## config.mk

```make
export PLATFORM = asap7
export DESIGN_NAME = stream_serializer
export DESIGN_NICKNAME = d
export VERILOG_FILES = /design/src/rtl/stream_serializer_pkg.sv /design/src/rtl/stream_serializer.sv
export SDC_FILE = /design/constraint.sdc
export NUM_CORES = 1
export LEC_CHECK = 0
export BUFFER_PORTS_ARGS = -buffer_cell BUFx4_ASAP7_75t_R
export CAP_MARGIN = 0
export CORE_MARGIN = 1
export CORE_UTILIZATION = 45
export CORNER = WC
export DETAILED_ROUTE_END_ITERATION = 8
export PLACE_DENSITY = 0.66
export SYNTH_ARGS = -nofsm -noshare
export SYNTH_HDL_FRONTEND = slang
export SYNTH_SLANG_ARGS = --single-unit
```

## constraint.sdc

```tcl
# times in ps, capacitances in fF
create_clock -name clk -period 450 [get_ports clk]
set_clock_uncertainty 20 [all_clocks]
set_input_delay 22.5 -clock clk [delete_from_list [all_inputs] [get_ports clk]]
set_output_delay 22.5 -clock clk [all_outputs]
set_load 10 [all_outputs]
```

## src/rtl/stream_serializer_pkg.sv

```systemverilog
// Shared stream helpers: width arithmetic used by the stream blocks.
package stream_serializer_pkg;

    // Ceiling log2. Returns 0 for v <= 1.
    function automatic int clog2(input int v);
        int r;
        r = 0;
        while ((1 << r) < v) begin
            r++;
        end
        return r;
    endfunction

    // Beat counter width: at least one bit, so RATIO == 1 still has a legal vector.
    function automatic int cnt_width(input int ratio);
        int w;
        w = clog2(ratio);
        return (w < 1) ? 1 : w;
    endfunction

endpackage

```

## src/rtl/stream_serializer.sv

```systemverilog
// Width down-converter: one wide word in, RATIO narrow beats out, with dn_last
// marking the final slice. dn_val doubles as the EMPTY/SEND state bit.
module stream_serializer
    import stream_serializer_pkg::*;
#(
    parameter int DN_WIDTH  = 8,
    parameter int RATIO     = 4,
    parameter bit MSB_FIRST = 1'b0
) (
    input  logic                      clk,
    input  logic                      rst,
    input  logic [DN_WIDTH*RATIO-1:0] up_bus,
    input  logic                      up_val,
    output logic                      up_rdy,
    output logic [DN_WIDTH-1:0]       dn_bus,
    output logic                      dn_val,
    output logic                      dn_last,
    input  logic                      dn_rdy
);

    localparam int UP_W  = DN_WIDTH * RATIO;
    localparam int CNT_W = cnt_width(RATIO);
    localparam logic [CNT_W-1:0] CNT_LAST = CNT_W'(RATIO - 1);

    logic [UP_W-1:0]  hold;
    logic [CNT_W-1:0] cnt;
    logic [CNT_W-1:0] cnt_inc;
    logic [CNT_W-1:0] cnt_nxt;
    logic             val_nxt;
    logic             last_nxt;
    logic             accept;
    logic             advance;
    logic             final_take;

    // Select beat k of a word; MSB-first walks the slices from the top down.
    // The loop keeps every part-select constant.
    function automatic logic [DN_WIDTH-1:0] slice(input logic [UP_W-1:0] w,
                                                  input logic [CNT_W-1:0] k);
        logic [DN_WIDTH-1:0] s;
        int idx;
        s   = '0;
        idx = MSB_FIRST ? (RATIO - 1 - int'(k)) : int'(k);
        for (int i = 0; i < RATIO; i++) begin
            if (i == idx) begin
                s = w[i*DN_WIDTH +: DN_WIDTH];
            end
        end
        return s;
    endfunction

    // A new word may enter when empty, or when the final beat leaves this cycle.
    assign up_rdy     = ~rst & (~dn_val | (dn_rdy & dn_last));
    assign accept     = up_val & up_rdy;
    assign advance    = dn_val & dn_rdy & ~dn_last;
    assign final_take = dn_val & dn_rdy & dn_last;
    assign cnt_inc    = cnt + CNT_W'(1);

    // Next-state for the control bits; accept takes priority over emptying.
    always_comb begin
        val_nxt  = dn_val;
        last_nxt = dn_last;
        cnt_nxt  = cnt;
        if (accept) begin
            val_nxt  = 1'b1;
            last_nxt = (RATIO == 1);
            cnt_nxt  = '0;
        end else if (advance) begin
            cnt_nxt  = cnt_inc;
            last_nxt = (cnt_inc == CNT_LAST);
        end else if (final_take) begin
            val_nxt  = 1'b0;
            last_nxt = 1'b0;
        end
    end

    // Control state register: only these bits see reset.
    always_ff @(posedge clk) begin
        if (rst) begin
            dn_val  <= 1'b0;
            dn_last <= 1'b0;
            cnt     <= '0;
        end else begin
            dn_val  <= val_nxt;
            dn_last <= last_nxt;
            cnt     <= cnt_nxt;
        end
    end

    // Data path: capture the word on accept, step to the next slice on advance,
    // otherwise hold (covers stall).
    always_ff @(posedge clk) begin
        if (accept) begin
            hold   <= up_bus;
            dn_bus <= slice(up_bus, '0);
        end else if (advance) begin
            dn_bus <= slice(hold, cnt_inc);
        end
    end

endmodule
```

## Yosys cells after proc, flatten, opt, wreduce, memory -nomap -nowiden

Index checks and enable logic that the tools add are counted.

| storage, ports and cells | value |
|---|---|
| output and inout bits | 11 |
| word-level logic and storage cells | 37 |
| flip-flop bits (word level) | 44 |
| input bits | 36 |

| operators by class | value |
|---|---|
| equal/unequal tests | 5 |
| reduce and logical (&&, ||, !) cells | 6 |
| add/sub/neg operators | 1 |
| muxes and demuxes | 10 |
| bitwise logic cells | 10 |

Operators with widths:

| cell | number |
|---|---|
| 8-bit two-way mux | 6 |
| 1-bit AND | 6 |
| 2-bit nonzero test | 3 |
| 2-bit == test, first input constant | 2 |
| 1-bit two-way mux | 4 |
| 1-bit inverter | 3 |
| 2-bit by 1-bit adder with 2-bit output, second input constant | 1 |
| 1-bit by 2-bit == test with 1-bit output, first input constant | 1 |
| 2-bit == test, second input constant | 1 |
| 2-bit logical NOT | 1 |
| 2-bit != test, second input constant | 1 |
| 2-bit AND reduction | 1 |
| 2-bit OR reduction | 1 |
| 1-bit OR | 1 |

## Longest topological paths before layout

Gate-level depths: netlist (run 1).

| depth | value |
|---|---|
| word-level depth | 8 |
| depth in mapped cells | 6 |
| depth with buffers taken out | 4 |

## Worst setup path after synthesis (run 1)

Ideal clock, no wire load.

| path | value |
|---|---|
| path type | reg-to-reg |
| start | register dn_val |
| end | register dn_last |
| cell stages (with the launch flop) | 5 |
| slack | 88.2 ps |
| library setup time | 27.6 ps |
| data required time | 402.4 ps |
| arrival time | 314.2 ps |
| buffers on the path | 1 |
| clock period less this slack | 361.8 ps |
| cell sequence | DFFHQNx1 INVx1 AND5x1 OA211x2 BUFx2 |

| on the way | value |
|---|---|
| word-level cells in the longest chain between the ends | 5 |
| elaborated cells on any way between the ends | 10 |
| those cells by class | 1 x mux; 7 x bitwise; 2 x reduce/logical |

RTL lines:

| what | line | RTL |
|---|---|---|
| start, declared | stream_serializer.sv:16 | `output logic dn_val,` |
| start signal, assigned | stream_serializer.sv:83 | `dn_val <= val_nxt;` |
| 1-bit inverter | stream_serializer.sv:52 | `assign up_rdy = ~rst & (~dn_val \| (dn_rdy & dn_last));` |
| 1-bit OR | stream_serializer.sv:52 |  |
| 1-bit AND | stream_serializer.sv:52 |  |
| 1-bit AND | stream_serializer.sv:53 | `assign accept = up_val & up_rdy;` |
| 2-bit OR reduction (no source line) | - |  |
| end signal, assigned | stream_serializer.sv:84 | `dn_last <= last_nxt;` |
| end, declared | stream_serializer.sv:17 | `output logic dn_last,` |

Parallel ways exist; a longest one is shown, timed or not.
A chain may end at the register's enable or synchronous reset.

## Worst setup path in the final report (run 1)

| path | value |
|---|---|
| start | register dn_last |
| end | output up_rdy |

| on the way | value |
|---|---|
| word-level cells in the longest chain between the ends | 3 |

RTL lines:

| what | line | RTL |
|---|---|---|
| 1-bit AND | stream_serializer.sv:52 |  |
| 1-bit OR | stream_serializer.sv:52 |  |
| 1-bit AND | stream_serializer.sv:52 |  |
| end, declared | stream_serializer.sv:14 | `output logic up_rdy,` |

Every way passes these cells.

==> results.json, run 1 <==
{
  "chipHeight_um": 10.2,
  "fillers": 347,
  "wl_um": 582,
  "yosysTopAreaCell": "DFFHQNx1",
  "grt_pass1_wl_um": 950,
  "fin_crit_sh_pct": 91.2,
  "yosys.area.top_type_share_pct": 42.8,
  "crit_path_start_kind": "flip-flop",
  "path_cells": "INVx4, AO21x2, AND2x2, BUFx4",
  "clk_path_buf_depth": 2,
  "maxCapViolCount": 0,
  "final_common_cell": "BUFx2",
  "grt_use_total_pct": 7.24,
  "ff_latch_area_um2": 12.8,
  "dieArea_um2": 103,
  "synthTopCellsByArea": "DFFHQNx1 (43%), AO21x1 (12%), AOI21x1 (6.6%)",
  "power_density_mw_per_mm2": 6470,
  "clk_pin_slew_worst_paths_ps": 63,
  "synth.distinct_cells": 24,
  "firstDrtPassIters": 3,
  "tightest_slew_ps": 117,
  "areaGrowthSynthToFinish_pct": 36.1,
  "place_ws_ps": 66.2,
  "fmax_mhz": 2440,
  "maxSlewHeadroom_pct": 63.6,
  "hold_violations": 0,
  "ant_nets": 0,
  "layout_common_cells": "BUFx2 (78), BUFx4 (46), DFFHQNx1 (43), AO21x1 (39), INVx1 (29)",
  "timing.critical_path.buf_inv": 2,
  "cp-end-kind": "output port",
  "crit_slowest_cell": "DFFHQNx1",
  "cts_root_buf": "BUFx2",
  "start_util_pct": 47.3,
  "syn_avg_cell_area_um2": 0.132,
  "p_leak_nw": 479,
  "synth_area_um2": 30.0,
  "fin_ws_ps": 39.7,
  "syn_nets": 264,
  "post-cts-setup-buffers": 0,
  "hp-class": "in -> reg",
  "setup_viol": 0,
  "grt_max_degree": 37,
  "ir_worst_vdd_v": 0.00180,
  "htree_num_levels": 2,
  "cts_tree": "built",
  "io_pins": 47,
  "ys_ff_latch": 44,
  "yosysWarnings": 1,
  "cts_hold_buf": 60,
  "slew_violations": 0,
  "numCtsBuffers": 5,
  "status": "finished clean",
  "antenna_cells": 0,
  "syn_inst": 228,
  "m2Wirelength_um": 236,
  "required_ps": 408,
  "rows": 29,
  "cts_resized": 0,
  "multi_input_area_um2": 13.6,
  "hpwl_um": 388,
  "drc": 0,
  "crit_type": "reg -> out",
  "wl_per_cell_um": 1.47,
  "fin_setup_tns_ps": 0,
  "fp.coreArea_um2": 63.4,
  "drive_gt1_share_pct": 46.6,
  "crit_family": "flip-flops",
  "vias_per_cell": 5.92,
  "path_max_fanout": 9,
  "drt_iter0_markers": 46,
  "clkSinkCount": 44,
  "ys_seq_area_share_pct": 42.8,
  "wl_m3_um": 269,
  "top_layer": "M5",
  "die_w_um": 10.2,
  "gp_congestion": 0.534,
  "crit_arrival_ps": 368,
  "nets": 374,
  "clock_latency_ps": 82,
  "m4WireLength_um": 46,
  "io_buffers": 46,
  "finalWorstPathRequiredPeriod_ps": 410,
  "grt_overflow": 0,
  "worst_path_largest_cell_delay_ps": 105,
  "rsz0062_at_grt": "no",
  "grt_pass1_vias": 2235,
  "vias": 2350
}
[registers in the layout, summed over array words and instances (netlist names)]
register,cells
hold,32
dn_bus,8
cnt,2
dn_last,1
dn_val,1
[cells in the mapped netlist, drive strengths merged]
cell and count:
AND2 3, AND3 17, AND4 1, AND5 1, AO21 41, AOI21 17, AOI22 8, BUF 19
DFFHQN 44, INV 30, NAND2 17, OA21 1, OA211 17, OAI21 1, OR3 10, XOR2 1
[kinds of logic (layout without fill, tap and decap cells)]
kind of cell	after synthesis	in the layout	synth area share [%]
compound gates	85	85	29.8
xor+xnor	1	1	0.534
flops	44	44	42.8
buf+inv	49	160	11.8
simple gates	49	49	15.1
[metrics by stage]
step           instances  total power [mW]  cell area, um^2  hold WS [ps]  util, %
2_1_floorplan        228             0.189             30.0         -6.18        -
3_3_place_gp         320             0.204             34.9          28.7     55.0
3_5_place_dp         320             0.205             34.9          29.0     55.0
4_1_cts              388             0.264             40.2        0.0504     63.3
5_1_grt              397             0.272             40.8        0.0945     64.4
6_report             397             0.264             40.8          4.00     64.4
[cell type report]
class | count | share of cell area [%]
inverter | 30 | 3.32
sequential | 44 | 31.5
clock buffer | 8 | 2.18
tap | 58 | 4.14
multi-input combinational | 135 | 33.4
timing repair buffer | 122 | 25.5
[routing by layer]
| metal | vias to the layer above | track usage (%) |
|---|---|---|
| M7 | - | 0 |
| M6 | 0 | 0 |
| M5 | 0 | 2.60 |
| M4 | 29 | 2.98 |
| M3 | 99 | 14.0 |
| M2 | 1226 | 15.8 |
| M1 | 996 | - |
[report_power, final]
| part | switching (mW) | leakage, nW | total (mW) | internal (mW) |
|---|---|---|---|---|
| sequential | 0.00977 | 133 | 0.125 | 0.115 |
| clock | 0.0287 | 15.1 | 0.0554 | 0.0267 |
| combinational | 0.0413 | 332 | 0.0840 | 0.0424 |
[final timing paths]
kind                             start            endpoint  slack, ps  cells after the start
setup / recovery  dn_last$_SDFFE_PP0P_              up_rdy         40                      4
hold / removal               up_bus[6]   hold[6]$_DFFE_PP_          4                      4
setup reg to reg  dn_last$_SDFFE_PP0P_   hold[0]$_DFFE_PP_         51                      5
hold reg to reg     hold[18]$_DFFE_PP_  hold[18]$_DFFE_PP_         76                      2
[tightest hold or removal path, delay by kind of cell]
kind | cells | cell delay (ps)
buf+inv | 2 | 61
compound gates | 1 | 28
simple gates | 1 | 26
(Power assumes the default switching activity.)
==> inputs of run 2 (changes only) <==
--- a/config.mk
+++ b/config.mk
@@ -5,13 +5,15 @@
 export SDC_FILE = /design/constraint.sdc
 export NUM_CORES = 1
 export LEC_CHECK = 0
-export BUFFER_PORTS_ARGS = -buffer_cell BUFx4_ASAP7_75t_R
+export ABC_AREA = 1
 export CAP_MARGIN = 0
 export CORE_MARGIN = 1
 export CORE_UTILIZATION = 45
 export CORNER = WC
 export DETAILED_ROUTE_END_ITERATION = 8
-export PLACE_DENSITY = 0.66
+export DONT_BUFFER_PORTS = 1
+export PLACE_DENSITY = 0.59
+export SLEW_MARGIN = 20
 export SYNTH_ARGS = -nofsm -noshare
 export SYNTH_HDL_FRONTEND = slang
 export SYNTH_SLANG_ARGS = --single-unit
==> results.json, run 2 <==
{
  "vias_per_cell": 5.33,
  "grt_pass1_vias": 2239,
  "power_density_mw_per_mm2": 6040,
  "fmax_mhz": 2350,
  "wl_per_cell_um": 1.35,
  "fin_crit_sh_pct": 94.7,
  "ir_worst_vdd_v": 0.00146,
  "syn_inst": 238,
  "firstDrtPassIters": 2,
  "ys_seq_area_share_pct": 42.7,
  "path_max_fanout": 21,
  "grt_pass1_wl_um": 963,
  "synthMostInstantiatedCell": "DFFHQNx1",
  "cp-end-kind": "flip-flop",
  "grt_max_degree": 42,
  "ys_ff_latch": 44,
  "crit_type": "reg -> reg",
  "htree_num_levels": 2,
  "synth.top_cells.by_count": "DFFHQNx1 (44), INVx1 (40), AO21x1 (28)",
  "synth_top_flop_cell": "DFFHQNx1",
  "hpwl_um": 370,
  "timing.critical_path.buf_inv": 3,
  "finalWorstPathRequiredPeriod_ps": 426,
  "rsz0062_at_grt": "no",
  "p_leak_nw": 498,
  "io_buffers": 0,
  "gp_congestion": 0.535,
  "maxSlewHeadroom_pct": 50.3,
  "crit_arrival_ps": 471,
  "wl_um": 618,
  "chipHeight_um": 10.2,
  "ff2ff_setup_slack_ps": 24,
  "top_register": "hold",
  "clk_path_buf_depth": 2,
  "p_total_mw": 0.262,
  "start_util_pct": 47.4,
  "numCtsBuffers": 5,
  "drt_iter0_markers": 6,
  "drc": 0,
  "vias": 2443,
  "maxCapViolCount": 0,
  "syn_avg_cell_area_um2": 0.126,
  "hold_violations": 0,
  "tightest_slew_ps": 159,
  "clkSinkCount": 44,
  "top_regs": "hold x32, dn_bus x8, cnt x2",
  "final_common_cell": "BUFx2",
  "crit_slowest_cell": "DFFHQNx1",
  "nets": 435,
  "cts_root_buf": "BUFx2",
  "fp.coreArea_um2": 63.4,
  "antenna_cells": 0,
  "required_ps": 495,
  "m4WireLength_um": 47,
  "clk_pin_slew_worst_paths_ps": 64,
  "grt_overflow": 0,
  "hold_ws_ps": 2.83,
  "rows": 29,
  "yosys.area.top_type_share_pct": 42.7,
  "io_pins": 47,
  "yosysTopAreaCell": "DFFHQNx1",
  "synthTopCellsByArea": "DFFHQNx1 (43%), AO21x1 (8.1%), NAND2x1 (6.1%)",
  "grt_use_total_pct": 7.34,
  "async_flop_share_pct": 0,
  "drive_gt1_share_pct": 49.8,
  "slew_violations": 0,
  "dieArea_um2": 104,
  "path_cells": "INVx4, OAI21x1, NAND3x2, BUFx3, AND2x2, AO21x1, BUFx2",
  "layout_common_cells": "BUFx2 (169), DFFHQNx1 (44), INVx1 (40), AO21x1 (28), NAND2x1 (21)",
  "areaGrowthSynthToFinish_pct": 44.4,
  "post-cts-setup-buffers": 0,
  "status": "finished clean",
  "crit_family": "buffers and inverters",
  "clock_latency_ps": 83,
  "hp-class": "in -> reg",
  "cts_tree": "built",
  "crit_path_start_kind": "flip-flop",
  "fin_setup_tns_ps": 0,
  "yosysWarnings": 1,
  "synth_area_um2": 30.1,
  "largest_reg_flops": 32,
  "syn_nets": 274,
  "ant_nets": 0,
  "m2Wirelength_um": 254,
  "synth.distinct_cells": 21,
  "die_w_um": 10.2,
  "setup_viol": 0,
  "worst_path_largest_cell_delay_ps": 102,
  "wl_m3_um": 292
}
==> run 2: per-layer routing <==
layer  track usage [%]  up-vias  share of wire (%)
M1                   -     1070                  -
M2                16.6     1245                 41
M3                13.7      102                 47
M4                3.18       26                7.6
M5                2.56        0                3.9
M6                   0        0                  0
M7                   0        -                  0
==> run 2: timing repair <==
item                                   CTS  global route
resized for setup                        0             2
endpoints found under the hold margin   44            26
setup endpoints to repair                0            12
hold buffers                           101            50
==> run 2: report_power, final <==
part           switching [mW]  leakage [nW]  internal [mW]
Sequential            0.00598           132          0.113
Combinational          0.0490           355         0.0450
Clock                  0.0300          11.0         0.0187
==> run 2: final cells by class <==
cell class / instances / area [um^2]
tap: 58 / 1.69
multi-input combinational: 140 / 14.1
sequential: 44 / 12.8
clock inverter: 1 / 0.0729
clock buffer: 7 / 0.642
inverter: 44 / 2.10
fill: 363 / 20.0
timing repair buffer: 164 / 12.0
==> run 2: worst min-delay path, stage by stage <==
cell and delay (ps):
BUFx2 25, NAND3x2 24, NAND2x2 40, AOI21x1 23
==> run 2: path summary, 6_finish.rpt <==
check                                    startpoint                  end  cells past startpoint
worst max-delay path            dn_val$_SDFFE_PP0P_   hold[14]$_DFFE_PP_                      7
worst min-delay path                         up_val  dn_bus[3]$_DFFE_PP_                      4
worst max register to register  dn_val$_SDFFE_PP0P_   hold[14]$_DFFE_PP_                      7
worst min register to register  dn_bus[4]$_DFFE_PP_  dn_bus[4]$_DFFE_PP_                      3
==> run 2: cells by family after synthesis <==
logic type / after synthesis / share of synthesized area [%]
buffers and inverters: 54 / 10.3
and+or+nand+nor: 73 / 22.8
DFF: 44 / 42.7
AOI/OAI and AO/OA: 67 / 24.2
==> run 2: metrics by stage <==
stage,cell area (um^2),setup slack (ps),utilization [%],cells
after CTS,39.8,11.0,62.7,408
after floorplan,30.1,73.7,-,238
final,43.4,23.9,68.5,458
after detailed placement,31.7,60.0,50.0,299
after global placement,31.7,61.3,50.0,299
after global routing,43.4,3.14,68.5,458
==> inputs of run 3 (changes only) <==
==> constraint.sdc (replaced) <==
# times in ps, capacitances in fF
create_clock -name clk -period 450 [get_ports clk]
set_clock_uncertainty 20 [all_clocks]
set_input_delay 22.5 -clock clk [delete_from_list [all_inputs] [get_ports clk]]
set_output_delay 22.5 -clock clk [all_outputs]
set_load 0.5 [all_outputs]
==> results.json, run 3 (synthesis gave the netlist of run 2 again) <==
{
  "fin_area_um2": 41.7,
  "hpwl_um": 368,
  "drive_gt1_share_pct": 46.7,
  "io_pins": 47,
  "top_regs": "hold x32, dn_bus x8, cnt x2",
  "p_leak_nw": 472,
  "cts_tree": "built",
  "clk_path_buf_depth": 2,
  "grt_overflow": 0,
  "grt_max_degree": 42,
  "top_register": "hold",
  "htree_num_levels": 2,
  "maxCapViolCount": 0,
  "tightest_slew_ps": 147,
  "largest_reg_flops": 32,
  "rows": 29,
  "final_common_cell": "BUFx2",
  "cts_resized": 0,
  "required_ps": 520,
  "clock_latency_ps": 83,
  "drc": 0,
  "grt_use_total_pct": 7.16,
  "vias": 2347,
  "crit_arrival_ps": 501,
  "hold_ws_ps": 3.26,
  "ir_worst_vdd_v": 0.00147,
  "m2Wirelength_um": 258,
  "grt_pass1_wl_um": 927,
  "drt_iter0_markers": 26,
  "nets": 412,
  "fin_crit_sh_pct": 95.8,
  "chipHeight_um": 10.2,
  "crit_type": "reg -> reg",
  "clkSinkCount": 44,
  "status": "finished clean",
  "dieArea_um2": 104,
  "cp-end-kind": "flip-flop",
  "fmax_mhz": 2320,
  "post-cts-setup-buffers": 0,
  "crit_path_start_kind": "flip-flop",
  "power_density_mw_per_mm2": 5660,
  "ant_nets": 0,
  "wl_per_cell_um": 1.40,
  "start_util_pct": 47.4,
  "path_max_fanout": 41,
  "hp-class": "in -> reg",
  "firstDrtPassIters": 4,
  "cts_root_buf": "BUFx2",
  "wl_m3_um": 269,
  "slew_violations": 0,
  "areaGrowthSynthToFinish_pct": 38.8,
  "gp_congestion": 0.536,
  "grt_pass1_vias": 2132,
  "numCtsBuffers": 5,
  "clk_pin_slew_worst_paths_ps": 60,
  "place_area_um2": 31.1,
  "finalWorstPathRequiredPeriod_ps": 431,
  "wl_um": 607,
  "layout_common_cells": "BUFx2 (146), DFFHQNx1 (44), INVx1 (40), AO21x1 (28), NAND2x1 (21)",
  "fp.coreArea_um2": 63.4,
  "p_total_mw": 0.236,
  "hold_violations": 0,
  "setup_viol": 0,
  "antenna_cells": 0,
  "m4WireLength_um": 49,
  "io_buffers": 0,
  "die_w_um": 10.2,
  "maxSlewHeadroom_pct": 53.9,
  "vias_per_cell": 5.40
}
-- run 3: final timing paths --
check,startpoint,to,slack (ps),cells after the start
worst min-delay path,dn_rdy,dn_val$_SDFFE_PP0P_,3,5
worst max register to register,dn_last$_SDFFE_PP0P_,hold[26]$_DFFE_PP_,19,6
worst max-delay path,dn_last$_SDFFE_PP0P_,hold[26]$_DFFE_PP_,19,6
worst min register to register,hold[7]$_DFFE_PP_,hold[7]$_DFFE_PP_,56,1
-- run 3: stage by stage --
step                      TNS (ps)  setup slack [ps]  util [%]  std cells
after floorplan                  0              96.8         -        238
after global routing         -2.35             -1.26      65.8        435
after detailed placement         0              29.0      49.1        291
after global placement           0              38.8      49.1        291
after CTS                        0              20.3      61.9        401
final                            0              19.0      65.8        435
-- run 3: metal layers --
metal	GRT usage (%)	vias up	part of all wire [%]
M6	0	0	0
M7	0	-	0
M3	13.1	91	44
M2	16.4	1201	43
M4	3.10	31	8.1
M1	-	1024	-
M5	2.64	0	4.8
-- run 3: repair_timing --
item,4_1_cts,5_1_grt
endpoints found under the hold margin,44,17
endpoints found under the setup margin,0,0
hold buffers,102,34
-- run 3: area by class of cell --
| cell class | count | area, um^2 |
|---|---|---|
| clock buffers | 7 | 0.642 |
| clock inverters | 1 | 0.0729 |
| fillers | 349 | 21.7 |
| inverters | 44 | 2.07 |
| multi-input cells | 140 | 14.1 |
| flip-flops and latches | 44 | 12.8 |
| well taps | 58 | 1.69 |
| repair buffers | 141 | 10.3 |
-- run 3: report_power, final --
group	switching [mW]	total, mW	internal [mW]
clock network	0.0293	0.0480	0.0187
registers	0.00598	0.119	0.113
logic	0.0314	0.0692	0.0374
-- run 3: worst max-delay path, stage by stage (launching register included) --
cell and delay, ps:
DFFHQNx1 108, OAI21x1 61, NAND3x2 55, INVx4 82, NOR2x1 36, AO21x1 38, BUFx2 29
